===== config.mk =====
export PLATFORM = asap7
export DESIGN_NAME = decode_src_ctrl
export DESIGN_NICKNAME = d
export VERILOG_FILES = /design/src/rtl/decode_src_ctrl.sv
export SDC_FILE = /design/constraint.sdc
export NUM_CORES = 1
export LEC_CHECK = 0
export ABC_AREA = 1
export BUFFER_PORTS_ARGS = -buffer_cell BUFx3_ASAP7_75t_R
export CAP_MARGIN = 20
export CELL_PAD_IN_SITES_DETAIL_PLACEMENT = 2
export CELL_PAD_IN_SITES_GLOBAL_PLACEMENT = 2
export CORE_MARGIN = 1
export CORE_UTILIZATION = 39
export CORNER = BC
export DETAILED_ROUTE_END_ITERATION = 8
export PLACE_DENSITY_LB_ADDON = 0.15
export RECOVER_POWER = 50
export SYNTH_ARGS = -nofsm -noshare
export SYNTH_HDL_FRONTEND = slang
export SYNTH_SLANG_ARGS = --single-unit

===== constraint.sdc =====
# times in ps, capacitances in fF
create_clock -name clk -period 520 [get_ports clk]
set_input_delay 26 -clock clk [delete_from_list [all_inputs] [get_ports clk]]
set_output_delay 26 -clock clk [all_outputs]
set_load 5 [all_outputs]

===== src/rtl/decode_src_ctrl.sv =====
`default_nettype none
//------------------------------------------------------------------------------
// Module  : decode_src_ctrl
// Brief   : Source-side job controller for the decoder: tracks remaining 64-bit
//           words, flushes leftovers after an early end-of-stream, and times out
//           a missing end-of-stream. Optional RUN cycle counter under macro
//           DECODE_SRC_CTRL_STAT_EN.
// Revision: 1.0 - initial release
//------------------------------------------------------------------------------
module decode_src_ctrl #(
   parameter int CNT_WIDTH = 20,
   parameter int TO_CYCLES = 256
) (
   input  logic                 clk,
   input  logic                 rst_n,
   input  logic                 start,
   input  logic [CNT_WIDTH-1:0] src_len,
   input  logic                 abort,
   input  logic                 m_src_empty,
   input  logic                 dp_getn,
   input  logic                 dec_done,
   output logic                 ce,
   output logic                 m_last,
   output logic                 flush_getn,
   output logic                 busy,
   output logic                 done,
   output logic                 err,
   output logic [CNT_WIDTH-3:0] words_left,
   output logic [31:0]          stat_cycles
);

   localparam int c_ww   = CNT_WIDTH - 2;
   localparam int c_to_w = (TO_CYCLES > 1) ? $clog2(TO_CYCLES) : 1;
   localparam logic [c_to_w-1:0] c_to_last = c_to_w'(TO_CYCLES - 1);

   typedef enum logic [2:0] {
      S_IDLE  = 3'd0,
      S_LOAD  = 3'd1,
      S_RUN   = 3'd2,
      S_FLUSH = 3'd3,
      S_WAIT  = 3'd4,
      S_DONE  = 3'd5
   } state_t;

   state_t              r_state, w_state_nxt;
   logic [c_ww-1:0]     r_words, w_words_nxt, w_words_dec, w_len_words;
   logic [c_to_w-1:0]   r_to_cnt, w_to_nxt;
   logic                r_err, w_err_nxt;
   logic                r_ce, r_busy, r_done, r_m_last;
   logic                w_pop, w_flush_pop;

   // Round the byte count up to whole 64-bit words.
   assign w_len_words = {1'b0, src_len[CNT_WIDTH-1:3]}
                      + {{(c_ww-1){1'b0}}, |src_len[2:0]};

   assign w_pop       = !dp_getn && ((r_state == S_LOAD) || (r_state == S_RUN))
                        && (r_words != '0);
   assign w_flush_pop = (r_state == S_FLUSH) && !m_src_empty && (r_words != '0) && !abort;
   assign w_words_dec = (w_pop || w_flush_pop) ? (r_words - c_ww'(1)) : r_words;

   always_comb begin
      w_state_nxt = r_state;
      w_words_nxt = w_words_dec;
      w_err_nxt   = r_err;
      w_to_nxt    = r_to_cnt;
      if (abort) begin
         w_state_nxt = S_IDLE;
         w_words_nxt = r_words;
      end else begin
         case (r_state)
            S_IDLE: begin
               if (start) begin
                  w_err_nxt   = 1'b0;
                  w_words_nxt = w_len_words;
                  w_state_nxt = (src_len == '0) ? S_DONE : S_LOAD;
               end
            end
            S_LOAD: w_state_nxt = S_RUN;
            S_RUN: begin
               // A same-cycle pop is already folded into w_words_dec.
               if (dec_done) begin
                  if (w_words_dec == '0) begin
                     w_state_nxt = S_DONE;
                  end else begin
                     w_err_nxt   = 1'b1;
                     w_state_nxt = S_FLUSH;
                  end
               end else if (r_words == '0) begin
                  w_state_nxt = S_WAIT;
                  w_to_nxt    = '0;
               end
            end
            S_WAIT: begin
               if (!dp_getn) w_err_nxt = 1'b1;
               if (dec_done) begin
                  w_state_nxt = S_DONE;
               end else if (r_to_cnt == c_to_last) begin
                  w_err_nxt   = 1'b1;
                  w_state_nxt = S_DONE;
               end else begin
                  w_to_nxt = r_to_cnt + c_to_w'(1);
               end
            end
            S_FLUSH: begin
               if (w_words_dec == '0) w_state_nxt = S_DONE;
            end
            S_DONE:  w_state_nxt = S_IDLE;
            default: w_state_nxt = S_IDLE;
         endcase
      end
   end

   always_ff @(posedge clk or negedge rst_n) begin
      if (!rst_n) begin
         r_state  <= S_IDLE;
         r_words  <= '0;
         r_err    <= 1'b0;
         r_to_cnt <= '0;
         r_ce     <= 1'b0;
         r_busy   <= 1'b0;
         r_done   <= 1'b0;
         r_m_last <= 1'b0;
      end else begin
         r_state  <= w_state_nxt;
         r_words  <= w_words_nxt;
         r_err    <= w_err_nxt;
         r_to_cnt <= w_to_nxt;
         r_ce     <= (w_state_nxt == S_LOAD) || (w_state_nxt == S_RUN);
         r_busy   <= (w_state_nxt == S_LOAD) || (w_state_nxt == S_RUN)
                  || (w_state_nxt == S_FLUSH) || (w_state_nxt == S_WAIT);
         r_done   <= (w_state_nxt == S_DONE);
         r_m_last <= ((w_state_nxt == S_LOAD) || (w_state_nxt == S_RUN)
                  || (w_state_nxt == S_WAIT)) && (w_words_nxt <= c_ww'(1));
      end
   end

   assign ce         = r_ce;
   assign busy       = r_busy;
   assign done       = r_done;
   assign m_last     = r_m_last;
   assign err        = r_err;
   assign words_left = r_words;
   assign flush_getn = !w_flush_pop;

`ifdef DECODE_SRC_CTRL_STAT_EN
   logic [31:0] r_stat;

   always_ff @(posedge clk or negedge rst_n) begin
      if (!rst_n) begin
         r_stat <= '0;
      end else if ((r_state == S_IDLE) && start && !abort) begin
         r_stat <= '0;
      end else if (r_state == S_RUN) begin
         r_stat <= r_stat + 32'd1;
      end
   end

   assign stat_cycles = r_stat;
`else
   assign stat_cycles = 32'd0;
`endif

endmodule
`default_nettype wire


# == After elaboration in Yosys (flattened, before gate mapping) ==
# Cells that the tools add are included.
# classes
n_addsub,3
bitwise,1
n_reduce_logical,26
n_eq_ne,17
n_mux,26
order_cmp,1
# op_table
cell,count
$mux W18,4
$logic_not A18 Y1,2
$mux W8,4
$mux W3,9
$logic_not A20 Y1,1
$add A17 B1 Y18,1
$le A18 B1 Y1 const B,1
$reduce_bool A18 Y1,1
$sub A18 B1 Y18 const B,1
$pmux W8 S2,1
$pmux W3 S5,1
$eq A3 B2 Y1 const B,4
$ne A2 B2 Y1 const B,6
$eq A3 B3 Y1 const B,3
$add A8 B1 Y8 const B,1
$eq A8 B8 Y1 const B,1
$eq A3 B1 Y1 const B,2
$logic_and A1 B1 Y1,6
$logic_or A1 B1 Y1,6
$mux W1,6
$reduce_and A6 Y1,1
$reduce_and A5 Y1,1
$logic_not A1 Y1,4
$logic_not A3 Y1,1
other kinds (6),6
# totals
output_inout_bits,56
regBits,34
in_bits,27
elab_cells,82

# == Logic depth before layout (Yosys ltp) ==
# Gate-level depths: netlist (run 1).
# logic_depth
word_depth,15
depth_mapped,19
ltp_nobuf,18

# == Worst setup path before layout (run 1) ==
# OpenSTA, ideal clock, no wires.
# synth_path
kind,register to register
startpoint,"register r_words[0], in the netlist words_left[0]"
endpoint,register r_to_cnt[2]
required_ps,505.1
synth_period_minus_slack_ps,337.0
path_buffers,1
setup_ps,14.9
stages_incl_launch_ff,19
arrival_ps,322.1
path_slack_ps,183.0
cell_sequence,DFFASRHQNx1 -> NAND2x2 -> NOR2x2 -> NAND2x2 -> NOR2x2 -> NAND2x2 -> NAND2x2 -> BUFx12f -> NOR2x2 -> NOR2x1 -> NAND3x1 -> INVx2 -> NAND2x2 -> NOR2x2 -> NAND2x2 -> AOI21x1 -> INVx3 -> OAI21x1 -> NAND2x2
# synth_via
elab_chain_len,3
# synth_lines
element,line_no,text
start: declaration,46,"logic [c_ww-1:0] r_words, w_words_nxt, w_words_dec, w_len_words;"
start signal: assignment,125,r_words <= w_words_nxt;
$logic_not A18 Y1,88,end else if (r_words == '0) begin
$ne A2 B1 Y1 (no line),--,
$reduce_and A6 Y1 (no line),--,
end signal: assignment,127,r_to_cnt <= w_to_nxt;
end: declaration,47,"logic [c_to_w-1:0] r_to_cnt, w_to_nxt;"
# No other way between the ends.
# A chain may end at the register's enable or synchronous reset.

# == Worst setup path after layout (run 1) ==
# layout_path
startpoint,"register r_words[0], in the netlist words_left[0]"
endpoint,register r_to_cnt[5]
# The elaborated chain is that of the path after synthesis.

==> impl_metrics.py, run 1 <==
metrics = {
    "sta": {
        "tns_ps": 0,
        "hold_ws_ps": 9.28,
        "setup_violations": 0,
        "relSlewSlack": 0.535,
        "max_freq_mhz": 2370,
        "min_period_ps": 422,
        "min_period_over_period": 0.812,
        "slew_violations": 0,
        "worst_pin_slew_ps": 149,
        "fin_worst_skew_ps": 3.06,
        "rsz0062_at_grt": "false",
        "finalHoldViolCount": 0,
    },
    "cells_and_area": {
        "fin_nets": 612,
        "area_growth_pct": 11.4,
        "num_antenna_cells": 0,
        "layout-drive-gt1-share": 0.280,
    },
    "synthesis": {
        "synth-main-ff-cell": "DFFASRHQNx1",
        "ys_warn_count": 1,
        "synth-seq-cells": 34,
        "synth_area_sq_um": 59.4,
        "yosysSeqAreaShare": 0.217,
        "async_flop_share": 1.00,
        "synth_area_per_cell_sq_um": 0.118,
        "yosysTopAreaCell": "DFFASRHQNx1",
        "synth.most_common_cell": "INVx1",
        "ys_types": 35,
        "synth.area.top_cells": "DFFASRHQNx1 22%, NOR2x1 7.7%, NAND2x1 7.5%, INVx1 6.0%, NAND2x2 5.6%",
        "synth_top_cells_by_count": "81 x INVx1, 52 x NOR2x1, 51 x NAND2x1",
        "yosysTopAreaCellShare": 0.217,
        "synthCells": 505,
    },
    "die": {
        "start_util": 0.397,
        "fp.dieW_um": 14.3,
        "rows": 45,
        "die_area_sq_um": 206,
        "coreArea_sq_um": 150,
        "ioPinCount": 83,
        "die_h_um": 14.3,
    },
    "clock_tree": {
        "cts_tree": "built",
        "cts_buffers": 5,
        "clkTransAtPathRegs_ps": 18,
        "clockRootBuffer": "BUFx4",
        "h-tree-depth": 2,
        "cts_sinks": 34,
        "ctsResizeCount": 0,
        "cts_buffer_depth": 2,
        "insertion_delay_ps": 44,
    },
    "setup_path": {
        "worst-endpoint-arrival_ps": 453,
        "path_cells": "NAND2x2 -> NOR2x2 -> NAND2x2 -> NOR2x2 -> NAND2x2 -> NAND2x2 -> NOR2x1 -> XOR2x2 -> NAND2x1 -> NOR2x1 -> NAND2x2 -> OAI21x1 -> NAND2x1 -> AOI21x1 -> BUFx3 -> NAND3x2 -> NAND2x2",
        "crit_top_cell": "NAND2x2",
        "reg2reg_slack_ps": 98,
        "cp_num_buf_inv": 1,
        "cp.required_ps": 551,
        "worst_path_max_delay_cell": "DFFASRHQNx1",
        "crit_path_max_fanout": 12,
        "cp-start-kind": "register",
        "crit_family": "simple AND/OR/NAND/NOR gates",
        "setup.worst_path.class": "register to register",
        "cp-end-kind": "register",
        "slowest_delay_ps": 62,
    },
    "detailed_routing": {
        "first_iter_violations": 46,
        "dr_total_vias": 4290,
        "routed_wl_um": 1430,
        "dr_wl_m4_um": 80,
        "viasPerCell": 6.35,
        "wire_per_inst_um": 2.12,
        "final_antenna_net_count": 0,
        "drcViolationCount": 0,
        "first_pass_iters": 2,
        "routed-wl-m3_um": 727,
        "wl_m2_um": 572,
    },
    "global_routing": {
        "first_global_vias": 4320,
        "track_usage": 0.0866,
        "grt_max_degree": 35,
        "grt_overflow": 0,
        "grt_pass1_wl_um": 2240,
    },
    "placement": {
        "numPortBuffers": 50,
        "hpwl_um": 1170,
        "gp_congestion": 0.531,
    },
    "run_status": {
        "outcome": "completed",
    },
    "min_path": {
        "min_path_type": "input pin to register",
    },
    "pwr": {
        "ir_worst_vdd_mv": 1.85,
        "p_per_area_nw_per_um2": 8090,
        "p_leak_nw": 35.6,
    },
    "job": {
        "maxCapViolCount": 0,
    },
}
cell families after synthesis:
| family | Yosys count | share of synthesized area |
|---|---|---|
| xor+xnor | 21 | 0.0570 |
| compound gates | 101 | 0.185 |
| buf+inv | 132 | 0.132 |
| simple gates | 215 | 0.407 |
| other cells | 2 | 0.00147 |
| flops | 34 | 0.217 |
worst paths after layout:
kind	startpoint	to	depth (start not counted)
hold / removal	src_len[18]	words_left[15]	4
min in group asynchronous	rst_n	r_to_cnt[5]	2
max in group asynchronous	rst_n	words_left[5]	2
hold reg to reg	words_left[16]	words_left[16]	1
setup reg to reg	words_left[0]	r_to_cnt[5]	17
setup / recovery	words_left[0]	r_to_cnt[5]	17
placed cells by master, fill, tap and decap left out, types with 3 or more instances in the layout:
cell / netlist / layout
INVx1: 81 / 82
NOR2x1: 52 / 52
NAND2x1: 51 / 51
BUFx3: 2 / 41
DFFASRHQNx1: 34 / 34
TIEHIx1: 1 / 34
TIELOx1: 1 / 32
OAI21x1: 28 / 28
AO21x1: 27 / 27
AND3x1: 24 / 24
NAND2x2: 23 / 23
AOI21x1: 23 / 23
XOR2x2: 19 / 19
AND2x2: 17 / 17
OA21x2: 15 / 15
BUFx2: 39 / 13
NOR2x2: 10 / 10
NAND3x1: 10 / 10
NAND3x2: 9 / 9
NOR3x1: 7 / 7
OR4x1: 5 / 5
BUFx4: 0 / 5
INVx2: 5 / 4
OAI22x1: 4 / 4
AND4x1: 3 / 3
flip-flops by register name (all words and copies together) (netlist names):
| name | cells |
|---|---|
| ce | 1 |
| words_left | 18 |
| busy | 1 |
| r_state | 3 |
| m_last | 1 |
| done | 1 |
| r_to_cnt | 8 |
| err | 1 |
through the flow:
stage	cell area, sq um	cells	worst slack (ps)	power [mW]	utilization
finish	66.1	676	97.8	0.535	0.442
global route	66.1	676	82.3	0.558	0.442
CTS	66.3	676	97.6	0.543	0.443
detailed placement	65.5	667	101	0.474	0.438
global placement	65.5	667	110	0.471	0.438
floorplan	62.2	569	183	0.419	-
worst register-to-register path, stage delays in order (launching register included):
cell	delay [ps]
DFFASRHQNx1	62
NAND2x2	26
NOR2x2	20
NAND2x2	23
NOR2x2	14
NAND2x2	20
NAND2x2	34
NOR2x1	22
XOR2x2	29
NAND2x1	7
NOR2x1	12
NAND2x2	11
OAI21x1	16
NAND2x1	9
AOI21x1	43
BUFx3	40
NAND3x2	14
NAND2x2	8
where the power goes:
group / switching, mW / internal, mW / leakage, nW / total, mW
clock network: 0.0422 / 0.0265 / 0.560 / 0.0687
logic: 0.216 / 0.123 / 31.3 / 0.339
registers: 0.0278 / 0.0995 / 3.76 / 0.127
total: 0.286 / 0.249 / 35.6 / 0.535
layer usage:
| metal | track usage | vias to the layer above | part of all wire |
|---|---|---|---|
| M6 | 0 | 0 | 0 |
| M5 | 0.0236 | 0 | 0.035 |
| M7 | 0 | - | 0 |
| M2 | 0.191 | 2419 | 0.40 |
| M4 | 0.0228 | 52 | 0.056 |
| M3 | 0.182 | 177 | 0.51 |
| M1 | - | 1642 | - |
final cells by class:
class | instances | area (sq um)
Tap cell | 90 | 2.62
Sequential cell | 34 | 12.9
Timing Repair Buffer | 54 | 4.53
Clock inverter | 3 | 0.248
Clock buffer | 5 | 0.510
Inverter | 87 | 3.89
Tie cell | 66 | 2.89
Multi-Input combinational cell | 337 | 38.5
Fill cell | 1066 | 83.5
timing repair:
item                                   CTS  global route
endpoints found under the hold margin   34             0
setup buffers                            0             0
hold buffers                             1             0
No activity file was read; power rests on OpenSTA's default activity.
==> inputs of run 2 (changes only) <==
Settings changed: CORE_UTILIZATION 39 to 36.
Clock period 520 ps to 410 ps, I/O delays scaled along.
==> run 2 against run 1 <==
Effect of this change:
- total power increased by 33%
- critical path depth grew 1
- worst setup slack worse by 75 ps
- die area grew 7.1%
- via count fell by 1.3%
- count of clock-buffer cells in the layout up 2
- critical endpoint is now r_to_cnt[2]
- sequential cell count unchanged
- wire length decreased by 0.14%
- sequential power is 23% higher
- clock skew is 0.25 ps lower
==> impl_metrics.py, run 2 (synthesized netlist as in run 1, its figures left out) <==
metrics = {
    "setup_path": {
        "cp-start-kind": "register",
        "r2r-end": "r_to_cnt[2]",
        "cp.required_ps": 440,
        "reg2reg_slack_ps": 23,
        "worst_path_max_delay_cell": "DFFASRHQNx1",
        "slowest_delay_ps": 62,
        "cp-end-kind": "register",
        "timing.rr.start": "r_state[2]",
        "setup.worst_path.class": "register to register",
        "worstRegToRegCells": 18,
        "crit_top_cell": "NAND2x2",
        "crit_family": "simple AND/OR/NAND/NOR gates",
        "cp_num_buf_inv": 4,
        "worst-endpoint-arrival_ps": 417,
        "path_cells": "INVx2 -> NOR2x1 -> AND3x1 -> INVx1 -> NAND2x2 -> NAND2x2 -> BUFx3 -> NOR2x2 -> AOI21x1 -> OAI21x1 -> NOR2x1 -> NAND2x2 -> OAI21x1 -> NAND2x1 -> AOI21x1 -> BUFx3 -> NAND3x2 -> NAND2x2",
        "crit_path_max_fanout": 10,
        "critPathLaunch": "r_state[2]",
    },
    "job": {
        "maxCapViolCount": 0,
    },
    "clock_tree": {
        "cts_tree": "built",
        "cts_buffers": 5,
        "postCtsSetupBuffers": 0,
        "h-tree-depth": 2,
        "cts_buffer_depth": 2,
        "ctsResizeCount": 0,
        "cts_sinks": 34,
        "clkTransAtPathRegs_ps": 18,
        "clockRootBuffer": "BUFx4",
        "insertion_delay_ps": 43,
        "cts_hold_buf": 3,
    },
    "min_path": {
        "hold_path_depth": 4,
        "hold_path_end": "words_left[15]",
        "hp-start": "src_len[18]",
        "min_path_type": "input pin to register",
    },
    "cells_and_area": {
        "nFillCells": 1099,
        "final_common_cell": "INVx1",
        "regArea_sq_um": 12.9,
        "multiInputGateArea_sq_um": 38.5,
        "largest_reg_flops": 18,
        "area_growth_pct": 13.4,
        "finalInstanceArea_sq_um": 67.3,
        "fin_nets": 621,
        "layout_common_cells": "82 x INVx1, 53 x BUFx3, 52 x NOR2x1, 51 x NAND2x1",
        "final_core_util": 0.414,
        "num_antenna_cells": 0,
        "layout-drive-gt1-share": 0.291,
    },
    "global_routing": {
        "grt_overflow": 0,
        "grt_max_degree": 25,
        "first_global_vias": 4268,
        "track_usage": 0.0799,
        "grt_pass1_wl_um": 2220,
    },
    "die": {
        "fp.dieW_um": 14.8,
        "die_h_um": 14.8,
        "coreArea_sq_um": 162,
        "rows": 47,
        "start_util": 0.366,
        "die_area_sq_um": 220,
        "ioPinCount": 83,
    },
    "pwr": {
        "ir_worst_vdd_mv": 2.17,
        "p_per_area_nw_per_um2": 10500,
        "p_leak_nw": 36.6,
    },
    "sta": {
        "min_period_ps": 387,
        "tns_ps": 0,
        "relSlewSlack": 0.535,
        "rsz0062_at_grt": "false",
        "finalHoldViolCount": 0,
        "worst_pin_slew_ps": 149,
        "slew_violations": 0,
        "min_period_over_period": 0.943,
        "fin_worst_skew_ps": 2.82,
        "max_freq_mhz": 2590,
        "setup_violations": 0,
    },
    "run_status": {
        "outcome": "completed",
    },
    "placement": {
        "numPortBuffers": 50,
        "hpwl_um": 1180,
        "dpl_cell_area_sq_um": 66.2,
        "gp_congestion": 0.538,
    },
    "detailed_routing": {
        "wire_per_inst_um": 2.07,
        "viasPerCell": 6.15,
        "first_pass_iters": 4,
        "first_iter_violations": 84,
        "dr_total_vias": 4235,
        "drcViolationCount": 0,
        "final_antenna_net_count": 0,
        "routed_wl_um": 1430,
    },
}
==> run 2: cell types whose count changed in the layout (fill, tap and decap cells not counted) <==
cell | previous run | this run
INVx4 | 2 | 1
BUFx2 | 13 | 10
BUFx12 | 0 | 1
BUFx3 | 41 | 53
INVx3 | 2 | 1
BUFx8 | 0 | 1
==> run 2: metal layers <==
metal	global-route usage	share of wire	routed length, um
M2	0.177	0.41	579
M3	0.166	0.50	713
M4	0.0210	0.059	84
M5	0.0224	0.036	51
M6	0	0	0
M7	0	0	0
==> run 2: layout make-up <==
class,instances,area share
clock inverters,1,0.00130
tie cells,66,0.0429
well taps,94,0.0407
clock buffers,7,0.0136
flip-flops and latches,34,0.191
inverters,87,0.0578
multi-input cells,337,0.572
repair buffers,63,0.0797
==> run 2: worst max-delay path by stage <==
| stage | to | slack [ps] | cells after the start |
|---|---|---|---|
| final | r_to_cnt[2] | 23 | 18 |
| after global placement | busy | 31 | 17 |
| after detailed placement | busy | 23 | 17 |
| after floorplan | r_to_cnt[2] | 73 | 18 |
| after CTS | busy | 22 | 17 |
| after global routing | r_to_cnt[2] | 4 | 18 |
==> run 2: power by group <==
group          internal, mW  switching (mW)  total (mW)
logic                 0.165           0.281       0.446
clock network        0.0580          0.0500       0.108
registers             0.126          0.0294       0.156
==> run 2: per-stage QoR <==
stage | std cells | power [mW] | setup WS, ps | hold slack (ps)
final | 689 | 0.709 | 23.2 | 4.04
after floorplan | 569 | 0.532 | 73.0 | 3.60
after global routing | 689 | 0.740 | 4.03 | 3.16
after CTS | 689 | 0.719 | 21.6 | 1.43
after global placement | 678 | 0.606 | 30.9 | 33.2
after detailed placement | 678 | 0.610 | 23.4 | 34.3
==> run 2: worst reg2reg max path, stage by stage, from the launching register on <==
cell and delay, ps:
DFFASRHQNx1 62, INVx2 17, NOR2x1 17, AND3x1 22
INVx1 14, NAND2x2 15, NAND2x2 35, BUFx3 29
NOR2x2 9, AOI21x1 15, OAI21x1 16, NOR2x1 15
NAND2x2 11, OAI21x1 15, NAND2x1 10, AOI21x1 10
BUFx3 40, NAND3x2 15, NAND2x2 9
